[config.mk]
export PLATFORM = asap7
export DESIGN_NAME = ocs_slot_ctrl
export DESIGN_NICKNAME = d
export VERILOG_FILES = /design/src/rtl/ocs_pkg.sv /design/src/rtl/ocs_interval_cnt.sv /design/src/rtl/ocs_slot_ctrl.sv
export SDC_FILE = /design/constraint.sdc
export NUM_CORES = 1
export LEC_CHECK = 0
export BUFFER_PORTS_ARGS = -buffer_cell BUFx3_ASAP7_75t_R
export CAP_MARGIN = 20
export CORE_MARGIN = 3
export CORE_UTILIZATION = 60
export CORNER = WC
export DETAILED_ROUTE_END_ITERATION = 7
export PLACE_DENSITY_LB_ADDON = 0.2
export SLEW_MARGIN = 40
export SYNTH_ARGS = -nofsm -noshare
export SYNTH_HDL_FRONTEND = slang
export SYNTH_SLANG_ARGS = --single-unit
[constraint.sdc]
# times in ps, capacitances in fF
create_clock -name i_clk -period 1410 [get_ports i_clk]
set_clock_uncertainty 20 [all_clocks]
set_input_delay 141 -clock i_clk [delete_from_list [all_inputs] [get_ports i_clk]]
set_output_delay 141 -clock i_clk [all_outputs]
set_load 1 [all_outputs]
[src/rtl/ocs_pkg.sv]
// Shared types and defaults for the OCS crossbar and its slot controller.
package ocs_pkg;

  // Crossbar configuration defaults shared with the OCS switch modules
  localparam int unsigned OCS_NUM_SLOTS  = 2;
  localparam int unsigned OCS_SLOT_ID_W  = $clog2(OCS_NUM_SLOTS);
  localparam int unsigned OCS_LEN_W      = 16;
  localparam int unsigned OCS_PRE_NOTIFY = 3;

  // Default interval lengths in cycles
  localparam int unsigned OCS_DEF_SLOT_LEN  = 8;
  localparam int unsigned OCS_DEF_GUARD_LEN = 2;

  typedef enum logic [1:0] {
    StIdle,
    StGuard,
    StActive
  } ocs_state_e;

endpackage

[src/rtl/ocs_interval_cnt.sv]
// Interval counter: loads a (clamped) length, counts up from zero and flags the
// last cycle of the interval plus whether the next cycle is the pre-end point.
module ocs_interval_cnt #(
  parameter int unsigned LEN_W      = 16,
  parameter int unsigned PRE_NOTIFY = 3
) (
  input  logic             i_clk,
  input  logic             i_rst_n,
  input  logic             i_en,
  input  logic             i_load,
  input  logic [LEN_W-1:0] i_load_len,
  output logic             o_last,
  output logic             o_pre_next
);

  logic [LEN_W-1:0] r_cnt;
  logic [LEN_W-1:0] r_len;
  logic [LEN_W-1:0] w_cnt_d;
  logic [LEN_W-1:0] w_len_d;
  logic [LEN_W-1:0] w_load_len;
  logic [LEN_W-1:0] w_pre_point;

  // Next count/length; a zero length is treated as one cycle
  always_comb begin
    w_load_len = (i_load_len == '0) ? LEN_W'(1) : i_load_len;
    w_cnt_d    = r_cnt;
    w_len_d    = r_len;
    if (i_load) begin
      w_cnt_d = '0;
      w_len_d = w_load_len;
    end else if (i_en) begin
      w_cnt_d = r_cnt + LEN_W'(1);
    end
    // Short intervals fire the pre-end strobe on their first cycle
    w_pre_point = (w_len_d > LEN_W'(PRE_NOTIFY)) ? (w_len_d - LEN_W'(PRE_NOTIFY)) : '0;
    o_pre_next  = (w_cnt_d == w_pre_point);
    o_last      = (r_cnt == (r_len - LEN_W'(1)));
  end

  // Counter and latched length registers
  always_ff @(posedge i_clk or negedge i_rst_n) begin
    if (!i_rst_n) begin
      r_cnt <= '0;
      r_len <= LEN_W'(1);
    end else begin
      r_cnt <= w_cnt_d;
      r_len <= w_len_d;
    end
  end

endmodule

[src/rtl/ocs_slot_ctrl.sv]
// Slot schedule generator: alternates GUARD and ACTIVE intervals, advancing the
// crossbar slot id at each GUARD entry and counting full rotations.
module ocs_slot_ctrl
  import ocs_pkg::*;
#(
  parameter int unsigned NUM_SLOTS  = OCS_NUM_SLOTS,
  parameter int unsigned SLOT_ID_W  = OCS_SLOT_ID_W,
  parameter int unsigned LEN_W      = OCS_LEN_W,
  parameter int unsigned PRE_NOTIFY = OCS_PRE_NOTIFY
) (
  input  logic                 i_clk,
  input  logic                 i_rst_n,
  input  logic                 i_enable,
  input  logic [LEN_W-1:0]     i_slot_len,
  input  logic [LEN_W-1:0]     i_guard_len,
  output logic [SLOT_ID_W-1:0] o_slot_id,
  output logic                 o_guard,
  output logic                 o_slot_start,
  output logic                 o_pre_end,
  output logic [31:0]          o_epoch_cnt
);

  ocs_state_e           r_state, w_state_d;
  logic [SLOT_ID_W-1:0] r_slot_id, w_slot_id_d;
  logic [LEN_W-1:0]     r_slot_len, w_slot_len_d;
  logic [31:0]          r_epoch, w_epoch_d;
  logic                 r_guard, w_guard_d;
  logic                 r_slot_start, w_slot_start_d;
  logic                 r_pre_end, w_pre_end_d;
  logic                 w_load;
  logic [LEN_W-1:0]     w_load_len;
  logic                 w_last;
  logic                 w_pre_next;

  ocs_interval_cnt #(
    .LEN_W      (LEN_W),
    .PRE_NOTIFY (PRE_NOTIFY)
  ) u_interval_cnt (
    .i_clk      (i_clk),
    .i_rst_n    (i_rst_n),
    .i_en       (r_state != StIdle),
    .i_load     (w_load),
    .i_load_len (w_load_len),
    .o_last     (w_last),
    .o_pre_next (w_pre_next)
  );

  // Next-state, interval reloads and registered-output next values
  always_comb begin
    w_state_d      = r_state;
    w_slot_id_d    = r_slot_id;
    w_slot_len_d   = r_slot_len;
    w_epoch_d      = r_epoch;
    w_slot_start_d = 1'b0;
    w_load         = 1'b0;
    w_load_len     = r_slot_len;
    unique case (r_state)
      StIdle: begin
        if (i_enable) begin
          w_state_d    = StGuard;
          w_load       = 1'b1;
          w_load_len   = i_guard_len;
          w_slot_len_d = i_slot_len;
          w_slot_id_d  = '0;
        end
      end
      StGuard: begin
        if (w_last) begin
          w_load = 1'b1;
          if (i_enable) begin
            w_state_d      = StActive;
            w_load_len     = r_slot_len;
            w_slot_start_d = 1'b1;
          end else begin
            w_state_d  = StIdle;
            w_load_len = '0;
          end
        end
      end
      StActive: begin
        if (w_last) begin
          w_load = 1'b1;
          if (i_enable) begin
            w_state_d    = StGuard;
            w_load_len   = i_guard_len;
            w_slot_len_d = i_slot_len;
            if (r_slot_id == SLOT_ID_W'(NUM_SLOTS - 1)) begin
              w_slot_id_d = '0;
              w_epoch_d   = r_epoch + 32'd1;
            end else begin
              w_slot_id_d = r_slot_id + SLOT_ID_W'(1);
            end
          end else begin
            w_state_d  = StIdle;
            w_load_len = '0;
          end
        end
      end
      default: begin
        w_state_d = StIdle;
      end
    endcase
    w_guard_d   = (w_state_d != StActive);
    w_pre_end_d = (w_state_d == StActive) && w_pre_next;
  end

  // State and output registers
  always_ff @(posedge i_clk or negedge i_rst_n) begin
    if (!i_rst_n) begin
      r_state      <= StIdle;
      r_slot_id    <= '0;
      r_slot_len   <= '0;
      r_epoch      <= '0;
      r_guard      <= 1'b1;
      r_slot_start <= 1'b0;
      r_pre_end    <= 1'b0;
    end else begin
      r_state      <= w_state_d;
      r_slot_id    <= w_slot_id_d;
      r_slot_len   <= w_slot_len_d;
      r_epoch      <= w_epoch_d;
      r_guard      <= w_guard_d;
      r_slot_start <= w_slot_start_d;
      r_pre_end    <= w_pre_end_d;
    end
  end

  assign o_slot_id    = r_slot_id;
  assign o_guard      = r_guard;
  assign o_slot_start = r_slot_start;
  assign o_pre_end    = r_pre_end;
  assign o_epoch_cnt  = r_epoch;

endmodule

=== Word level (Yosys, flattened, before mapping) ===
Cells that the tools add are included.

* Input bits: 35
* Logic and storage cells: 63
* Output and inout bits: 36
* Register bits: 86

* Add/sub/neg operators: 5
* Magnitude comparators: 1
* Equal/unequal tests: 9
* Muxes and demuxes: 30
* Reductions and logical operators: 9

{| class="wikitable"
|+ Operators by type and width
! cell !! count
|-
| $mux W16 || 12
|-
| $pmux W16 S3 || 1
|-
| $add A32 B1 Y32 const B || 1
|-
| $eq A16 B16 Y1 || 2
|-
| $pmux W16 S2 || 1
|-
| $add A16 B1 Y16 const B || 1
|-
| $gt A16 B2 Y1 const B || 1
|-
| $logic_not A16 Y1 || 1
|-
| $sub A16 B1 Y16 const B || 1
|-
| $sub A16 B2 Y16 const B || 1
|-
| $mux W1 || 9
|-
| $mux W2 || 4
|-
| $reduce_and A4 Y1 || 2
|-
| $ne A2 B2 Y1 const B || 3
|-
| $pmux W2 S3 || 1
|-
| $eq A2 B2 Y1 const B || 2
|-
| $pmux W1 S2 || 2
|-
| $reduce_bool A2 Y1 || 2
|-
| $eq A2 B1 Y1 const B || 1
|-
| $logic_not A2 Y1 || 1
|-
| $ne A2 B1 Y1 const B || 1
|-
| $reduce_and A2 Y1 || 1
|-
| $reduce_or A2 Y1 || 1
|-
| $add A1 B1 Y1 const B || 1
|-
| $logic_and A1 B1 Y1 || 1
|}

=== Logic depth before layout (Yosys ltp) ===
Gate-level depths: netlist of run 1.

* Depth in word-level cells: 11
* Mapped depth: 19
* Gate-level depth less buffers: 14

=== Hierarchy ===
Synthesis of run 1 repeated with hierarchy kept, for this count alone.

* Cell total of the unflattened synthesis: 675
* Area, all modules: 90.527 sq um

{| class="wikitable"
|+ Modules (own cells, without submodules)
! module !! times used !! cells each !! area an instance (sq um) !! sequential area each (sq um)
|-
| ocs_interval_cnt || 1 || 405 || 49.951 || 12.131
|-
| ocs_slot_ctrl || 1 || 270 || 40.576 || 20.470
|}

=== Worst setup path before layout of run 1 ===
OpenSTA, ideal clock, no wires.

* Path type: register to register
* Start: reg u_interval_cnt.r_len[2]
* End: reg r_epoch[22] (netlist: o_epoch_cnt[22])
* Setup time: 34.2 ps
* Path slack: 319.9 ps
* Arrival: 1035.9 ps
* Data required time: 1355.8 ps
* Clock period less this slack: 1090.1 ps
* Stages on the path, launching flop included: 17
* Buffers on the path: 3
* Cell sequence: DFFASRHQNx1 -> AND4x2 -> BUFx3 -> AND4x1 -> XNOR2x2 -> OR3x1 -> OR4x1 -> BUFx3 -> OR5x1 -> OR3x1 -> OR5x1 -> OR3x1 -> OR3x1 -> OR3x1 -> BUFx2 -> OR4x1 -> XNOR2x2

* Word-level cells in the longest chain between the ends: 3

{| class="wikitable"
|+ RTL lines
! what !! line !! text
|-
| start, declared || ocs_interval_cnt.sv:17 || <nowiki>logic [LEN_W-1:0] r_len;</nowiki>
|-
| start signal, assigned || ocs_interval_cnt.sv:47 || <nowiki>r_len <= w_len_d;</nowiki>
|-
| $sub A16 B1 Y16 || ocs_interval_cnt.sv:37 || <nowiki>o_last = (r_cnt == (r_len - LEN_W'(1)));</nowiki>
|-
| $eq A16 B16 Y1 || ocs_interval_cnt.sv:37 ||
|-
| $reduce_and A4 Y1 (no source line) || n/a ||
|-
| end signal, assigned || ocs_slot_ctrl.sv:121 || <nowiki>r_epoch <= w_epoch_d;</nowiki>
|-
| end, declared || ocs_slot_ctrl.sv:26 || <nowiki>logic [31:0] r_epoch, w_epoch_d;</nowiki>
|}

Every way passes these cells.
A chain may end at the register's enable or synchronous reset.

=== Worst setup path after layout of run 1 ===
* Start: reg u_interval_cnt.r_len[0]
* End: reg r_pre_end (netlist: o_pre_end)

* Word-level cells in the longest chain between the ends: 11
* Elaborated cells on any way between the ends: 20
* Classes of those cells: 2 x add/sub; 1 x order compare; 3 x eq/ne; 12 x mux; 2 x reduce/logical

{| class="wikitable"
|+ RTL lines
! what !! line !! text
|-
| $sub A16 B1 Y16 || ocs_interval_cnt.sv:37 ||
|-
| $eq A16 B16 Y1 || ocs_interval_cnt.sv:37 ||
|-
| $mux W16 (on tied branches) || ocs_slot_ctrl.sv:81, ocs_slot_ctrl.sv:68 ||
|-
| $pmux W16 S3 || ocs_slot_ctrl.sv:57 || <nowiki>unique case (r_state)</nowiki>
|-
| $logic_not A16 Y1 || ocs_interval_cnt.sv:25 || <nowiki>w_load_len = (i_load_len == '0) ? LEN_W'(1) : i_load_len;</nowiki>
|-
| $mux W16 || ocs_interval_cnt.sv:25 ||
|-
| $mux W16 || ocs_interval_cnt.sv:28 || <nowiki>if (i_load) begin</nowiki>
|-
| $sub A16 B2 Y16 or $gt A16 B2 Y1 (tied branches) || ocs_interval_cnt.sv:35 || <nowiki>w_pre_point = (w_len_d > LEN_W'(PRE_NOTIFY)) ? (w_len_d - LEN_W'(PRE_NOTIFY)) : '0;</nowiki>
|-
| $mux W16 || ocs_interval_cnt.sv:35 ||
|-
| $eq A16 B16 Y1 || ocs_interval_cnt.sv:36 || <nowiki>o_pre_next = (w_cnt_d == w_pre_point);</nowiki>
|-
| $logic_and A1 B1 Y1 (*) || ocs_slot_ctrl.sv:104 || <nowiki>w_pre_end_d = (w_state_d == StActive) && w_pre_next;</nowiki>
|-
| named net w_pre_end_d || ocs_slot_ctrl.sv:29 || <nowiki>logic r_pre_end, w_pre_end_d;</nowiki>
|-
| end signal, assigned || ocs_slot_ctrl.sv:124 || <nowiki>r_pre_end <= w_pre_end_d;</nowiki>
|-
| end, declared || ocs_slot_ctrl.sv:29 ||
|}

The timed path passes the listed nets; every way through them passes the cells marked *.

==> impl_metrics.ini, run 1 <==
[status]
status = completed

[pwr]
leakagePower_nw = 1025
share_of_power_burned_in_the_clock_network_pct = 15.2
power_switching_mw = 0.08693
switching_share_pct = 38.30
combinational_power_share_pct = 50.7
p_int_mw = 0.1390
power.density_nw_per_um2 = 2166
peakVddDrop_v = 0.0008496
sequentialPowerShare_pct = 34.2

[place]
numPlacedInstances = 894
gpl.final_weighted_congestion = 0.5723
port_buffers = 70
dp_hpwl_um = 1632

[layout]
drive_gt1_share_pct = 32.85
num-fill-cells = 776
final_cell_count_no_fill = 916
area_of_the_multi_input_gates_um2 = 52.66
layout.area.seq_um2 = 32.60
area_growth_syn_to_fin_pct = 14.59
antenna_cells_inserted = 0
fin_nets = 858

[timing]
fmax_mhz = 818.2
max_slew.worst_pin.slew_ps = 178.0
final_min_period_over_clock_period_pct = 86.68
setup-violations-final = 0
rsz0062_at_grt = false
final.setup.tns_ps = 0
maxSlewHeadroom_pct = 44.38
fin_crit_ps = 1222
timing.final.max_slew_violations = 0
hold_viol_final = 0

[grt]
grt_pass1_wl_um = 3200
grt_overflow_total = 0
grt_pass1_vias = 6264
grt_util_all_layers_pct = 7.202
grt_max_degree = 52

[detailed_routing]
vias = 6832
detail_route.first_pass.iterations = 4
routed_wl_um = 2035
detail_route.wl_per_cell_um = 2.222
vias_per_cell = 7.459
detail_route.drc_violations = 0
drt_first_iter_violations = 165
antenna_nets_post_route = 0

[synthesis]
synth_area_leader_cell = DFFASRHQNx1_ASAP7_75t_R
mappedNetlistArea_um2 = 91.45
postSynthCellCount = 677
netlist_top_cells_area = DFFASRHQNx1_ASAP7_75t_R 36%, XNOR2x2_ASAP7_75t_R 9.3%, NAND2x1_ASAP7_75t_R 4.2%, OR3x1_ASAP7_75t_R 3.9%, AND3x1_ASAP7_75t_R 3.8%
share_of_the_yosys_chip_area_belonging_to_registers_pct = 35.65
yosysWarnings = 1
yosys.area.top_type_share_pct = 35.65
synth_cell_type_count = 37
synth.avg_cell_area_um2 = 0.1351
ys_ff_latch = 86
ys_async_sr_fraction_pct = 100.0
synth_top_flop_cell = DFFASRHQNx1_ASAP7_75t_R

[floorplanning]
io-pin-count = 71
initial_utilization_pct = 62.52
core_region_area_um2 = 146.3
die_x_um = 18.35
fp.dieArea_um2 = 336.5
die_height_um = 18.35
floorplan.rows = 44

[clock_network]
ctsHtreeMaxLevel = 3
clk_pin_slew_worst_paths_ps = 41
number_of_hold_repair_buffers_added_at_the_cts_stage = 0
cts_tree = built
cts_resized = 0
cts_inserted_buffers = 9
cts.sink_count = 86
clkLatencyLatePin_ps = 98
max_clock_buf_depth = 2
cts_root_buffer = BUFx4_ASAP7_75t_R
postCtsSetupRepairBufs = 0

[critical_path]
crit_family = simple AND/OR/NAND/NOR gates
worst_path_largest_cell_delay_ps = 132
timing.critical_path.required_ps = 1459
crit_path_top_delay_cell = DFFASRHQNx1_ASAP7_75t_R
setup.worst_path.start_class = flip-flop
critical_path_buf_inv_count = 2
setup_crit_path_kind = reg -> reg
worst_ep_arrival_time_ps = 1271
cp_max_fo = 23
regToRegSetupSlack_ps = 188
worst_setup_path_end_kind = flip-flop
cp_cell_sequence = AND4x2, AND4x1, XNOR2x2, OR5x1, OR4x1, BUFx6f, BUFx2, AOI21x1, AOI221x1, AND4x1, AND3x1, NAND2x1, OA21x2, XNOR2x2, AND5x1, AND5x1

[min_path]
hold_path_class = in -> async

[run]
maxCapViolations = 0
[power by group through the flow]
stage | clock network [mW] | logic, mW | registers, mW
global placement | 0 | 0.111 | 0.0783
global route | 0.0365 | 0.120 | 0.0783
finish | 0.0344 | 0.115 | 0.0776
CTS | 0.0348 | 0.114 | 0.0772
detailed placement | 0 | 0.113 | 0.0785
floorplan | 0 | 0.101 | 0.0753
[synthesized netlist by cell type, types with 5 or more instances]
cell,n
AND2x2_ASAP7_75t_R,38
AND3x1_ASAP7_75t_R,40
AND4x1_ASAP7_75t_R,16
AND5x1_ASAP7_75t_R,8
AO21x1_ASAP7_75t_R,36
AO32x1_ASAP7_75t_R,5
AOI211x1_ASAP7_75t_R,5
AOI21x1_ASAP7_75t_R,9
BUFx2_ASAP7_75t_R,34
DFFASRHQNx1_ASAP7_75t_R,86
INVx1_ASAP7_75t_R,78
NAND2x1_ASAP7_75t_R,44
NAND3x1_ASAP7_75t_R,5
NOR2x1_ASAP7_75t_R,20
NOR3x1_ASAP7_75t_R,10
OA211x2_ASAP7_75t_R,6
OA21x2_ASAP7_75t_R,30
OAI21x1_ASAP7_75t_R,28
OR2x2_ASAP7_75t_R,19
OR3x1_ASAP7_75t_R,41
OR4x1_ASAP7_75t_R,18
OR5x1_ASAP7_75t_R,7
XNOR2x2_ASAP7_75t_R,53
XOR2x2_ASAP7_75t_R,14
[stage by stage]
step	power (mW)	util, %	area [µm²]	hold slack (ps)	setup WS, ps
after floorplan	0.1758	-	95.16	66.18	319.9
after global placement	0.1897	69.55	101.7	71.82	221.4
after detailed placement	0.1917	69.88	102.2	72.80	214.1
after CTS	0.2255	71.04	103.9	44.16	205.4
after global routing	0.2348	71.64	104.8	12.42	157.1
final	0.2270	71.64	104.8	20.39	187.9
[state kept, by name (all words and copies together), names as in the netlist]
| name | count |
|---|---|
| o_epoch_cnt | 32 |
| r_slot_len | 16 |
| u_interval_cnt.r_cnt | 16 |
| u_interval_cnt.r_len | 16 |
| r_state | 2 |
| o_guard | 1 |
| o_pre_end | 1 |
| o_slot_id | 1 |
| o_slot_start | 1 |
[area by class of cell]
cell class | instances | share of cell area, %
Multi-Input combinational cell | 475 | 50.26
Sequential cell | 86 | 31.11
Timing Repair Buffer | 87 | 7.708
Tie cell | 86 | 3.590
Inverter | 78 | 3.256
Tap cell | 88 | 2.449
Clock buffer | 12 | 1.280
Clock inverter | 4 | 0.3479
[path summary, 6_finish.rpt]
kind,from,end,depth (start not counted)
worst max-delay path,u_interval_cnt.r_len[0],o_pre_end,16
worst min-delay path,i_rst_n,o_epoch_cnt[21],1
worst max register to register,u_interval_cnt.r_len[0],o_pre_end,16
worst min register to register,o_epoch_cnt[26],o_epoch_cnt[26],1
max in group asynchronous,i_rst_n,o_guard,3
min in group i_clk,i_slot_len[1],r_slot_len[1],2
[metal layers]
| metal | track usage, % | wire length (µm) |
|---|---|---|
| M6 | 0 | 0 |
| M2 | 14.82 | 661 |
| M3 | 14.88 | 1028 |
| M7 | 0 | 0 |
| M4 | 3.095 | 265 |
| M5 | 2.126 | 80 |
[cells in the final DEF (no fill, tap or decap), types with 7 or more instances in the layout]
cell type	instances
DFFASRHQNx1_ASAP7_75t_R	86
TIEHIx1_ASAP7_75t_R	86
INVx1_ASAP7_75t_R	78
BUFx3_ASAP7_75t_R	76
XNOR2x2_ASAP7_75t_R	53
NAND2x1_ASAP7_75t_R	44
OR3x1_ASAP7_75t_R	41
AND3x1_ASAP7_75t_R	40
AND2x2_ASAP7_75t_R	38
AO21x1_ASAP7_75t_R	36
OA21x2_ASAP7_75t_R	30
OAI21x1_ASAP7_75t_R	28
NOR2x1_ASAP7_75t_R	20
OR2x2_ASAP7_75t_R	19
OR4x1_ASAP7_75t_R	18
AND4x1_ASAP7_75t_R	16
XOR2x2_ASAP7_75t_R	14
NOR3x1_ASAP7_75t_R	10
BUFx4_ASAP7_75t_R	10
AOI21x1_ASAP7_75t_R	9
AND5x1_ASAP7_75t_R	8
OR5x1_ASAP7_75t_R	7
[cell families after synthesis]
group / synth area share [%]
simple gates: 27.79
compound gates: 17.65
buf+inv: 6.728
flops: 35.65
xor+xnor: 12.13
other cells: 0.04783
(Power assumes the default switching activity.)
==> run 2, diff against run 1 <==
- CORE_UTILIZATION: 60 -> 50
- clock period: 1410 -> 1195 ps (I/O delays scaled with it)
==> run 2 against run 1 <==
  * Critical path depth is 1 lower
  * Fmax is 6.2% higher
  * Wire length is 0.64% higher
  * Core utilization is 12 points lower
  * Cell area is 0.77% higher
  * Final cell count is 1.6% higher
  * Combinational power is 19% higher
  * Sequential share of layout area is 0.24 points lower
  * Non-clock buffer count is 6 higher
  * Worst setup slack worse by 140 ps
  * Sequential power is 17% higher
  * Largest cell class unchanged
==> impl_metrics.ini, run 2 (synthesis results as in run 1) <==
[status]
status = completed

[clock_network]
postCtsSetupRepairBufs = 0
cts_resized = 0
cts_inserted_buffers = 9
cts_tree = built
max_clock_buf_depth = 2
cts.sink_count = 86
ctsHtreeMaxLevel = 3
clk_pin_slew_worst_paths_ps = 40
number_of_hold_repair_buffers_added_at_the_cts_stage = 0
clkLatencyLatePin_ps = 99
cts_root_buffer = BUFx4_ASAP7_75t_R

[critical_path]
critical_path.endpoint = o_pre_end
worst_ep_arrival_time_ps = 1200
setup_crit_path_kind = reg -> reg
regToRegSetupSlack_ps = 44
worst_r2r_path_depth = 15
worst_setup_path_end_kind = flip-flop
rr_endpoint = o_pre_end
critical_path.startpoint = u_interval_cnt.r_len[1]
timing.critical_path.required_ps = 1244
crit_path_top_delay_cell = DFFASRHQNx1_ASAP7_75t_R
cp_cell_sequence = AND4x2, AND4x1, XNOR2x2, OR5x1, OR4x1, BUFx6f, NOR2x1, OR4x1, AO32x1, AND3x1, NAND2x1, AO21x1, XNOR2x2, AND5x1, AND5x1
cp_max_fo = 45
worst_path_largest_cell_delay_ps = 117
timing.rr.start = u_interval_cnt.r_len[1]
setup.worst_path.start_class = flip-flop

[pwr]
leakagePower_nw = 1034
peakVddDrop_v = 0.0008945
totalPowerFinal_mw = 0.2680
power.density_nw_per_um2 = 2538

[floorplanning]
fp.dieArea_um2 = 381.1
die_height_um = 19.52
die_x_um = 19.52
floorplan.rows = 49
io-pin-count = 71
initial_utilization_pct = 51.41
core_region_area_um2 = 177.9

[layout]
layout.area.seq_um2 = 32.60
drive_gt1_share_pct = 33.25
antenna_cells_inserted = 0
num-fill-cells = 931
area_of_the_multi_input_gates_um2 = 52.66
fin_nets = 864
area_growth_syn_to_fin_pct = 15.46
largest_reg_flops = 32
final_cell_mix = 86 x DFFASRHQNx1_ASAP7_75t_R, 86 x TIEHIx1_ASAP7_75t_R, 78 x INVx1_ASAP7_75t_R

[detailed_routing]
vias = 6640
vias_per_cell = 7.132
detail_route.drc_violations = 0
routed_wl_um = 2048
antenna_nets_post_route = 0
drt_first_iter_violations = 109
detail_route.wl_per_cell_um = 2.200
detail_route.first_pass.iterations = 3

[timing]
setup-violations-final = 0
hold_viol_final = 0
final.setup.tns_ps = 0
fin_crit_ps = 1151
timing.final.max_slew_violations = 0
fmax_mhz = 869.0
maxSlewHeadroom_pct = 52.60
rsz0062_at_grt = false
final_min_period_over_clock_period_pct = 96.29
max_slew.worst_pin.slew_ps = 151.7
layout_setup_ws_ps = 44.30

[min_path]
hold_path_class = in -> async

[place]
gpl.final_weighted_congestion = 0.5700
dp_hpwl_um = 1637
port_buffers = 70
dp_worst_setup_slack_ps = 65.40

[grt]
grt_pass1_wl_um = 3227
grt_util_all_layers_pct = 6.455
grt_overflow_total = 0
grt_pass1_vias = 6142
grt_max_degree = 60

[run]
maxCapViolations = 0
## run 2: worst min-delay path by stage
stage | end | startpoint | slack [ps] | cells past startpoint
4_1_cts | o_epoch_cnt[21] | i_rst_n | 21 | 1
3_5_place_dp | o_epoch_cnt[26] | o_epoch_cnt[26] | 73 | 1
3_3_place_gp | o_epoch_cnt[26] | o_epoch_cnt[26] | 70 | 1
2_1_floorplan | o_guard | i_rst_n | 57 | 0
5_1_grt | o_epoch_cnt[24] | i_rst_n | 8 | 2
6_report | o_epoch_cnt[30] | i_rst_n | 18 | 2
## run 2: final cells by class
type	count	share of cell area (%)
Multi-Input combinational cell	475	49.88
Tap cell	98	2.706
Sequential cell	86	30.88
Clock inverter	4	0.3452
Clock buffer	11	1.229
Timing Repair Buffer	93	8.175
Tie cell	86	3.563
Inverter	78	3.231
## run 2: critical path: cells and delay by family, from the launching register on
family	cells	cell delay (ps)
compound gates	2	118
xor+xnor	2	100
flops	1	117
buf+inv	1	56
simple gates	10	695
## run 2: stage by stage
step	instance area, µm²	std cells	hold slack, ps	utilization (%)
6_report	105.6	931	17.85	59.36
4_1_cts	104.9	928	20.67	58.99
2_1_floorplan	95.16	762	56.66	-
3_5_place_dp	103.3	913	72.80	58.05
3_3_place_gp	102.5	906	70.14	57.63
5_1_grt	105.6	931	8.408	59.36
## run 2: per-layer routing
layer | vias up | GRT usage (%) | wire length (µm)
M1 | 2531 | - | -
M2 | 3672 | 13.02 | 683
M3 | 372 | 13.82 | 1075
M4 | 65 | 2.705 | 229
M5 | 0 | 1.663 | 59
M6 | 0 | 0 | 0
M7 | - | 0 | 0
## run 2: report_power, final
part	internal [mW]	switching, mW
logic	0.0740	0.0620
registers	0.0737	0.0169
clock network	0.0170	0.0234
total	0.165	0.102
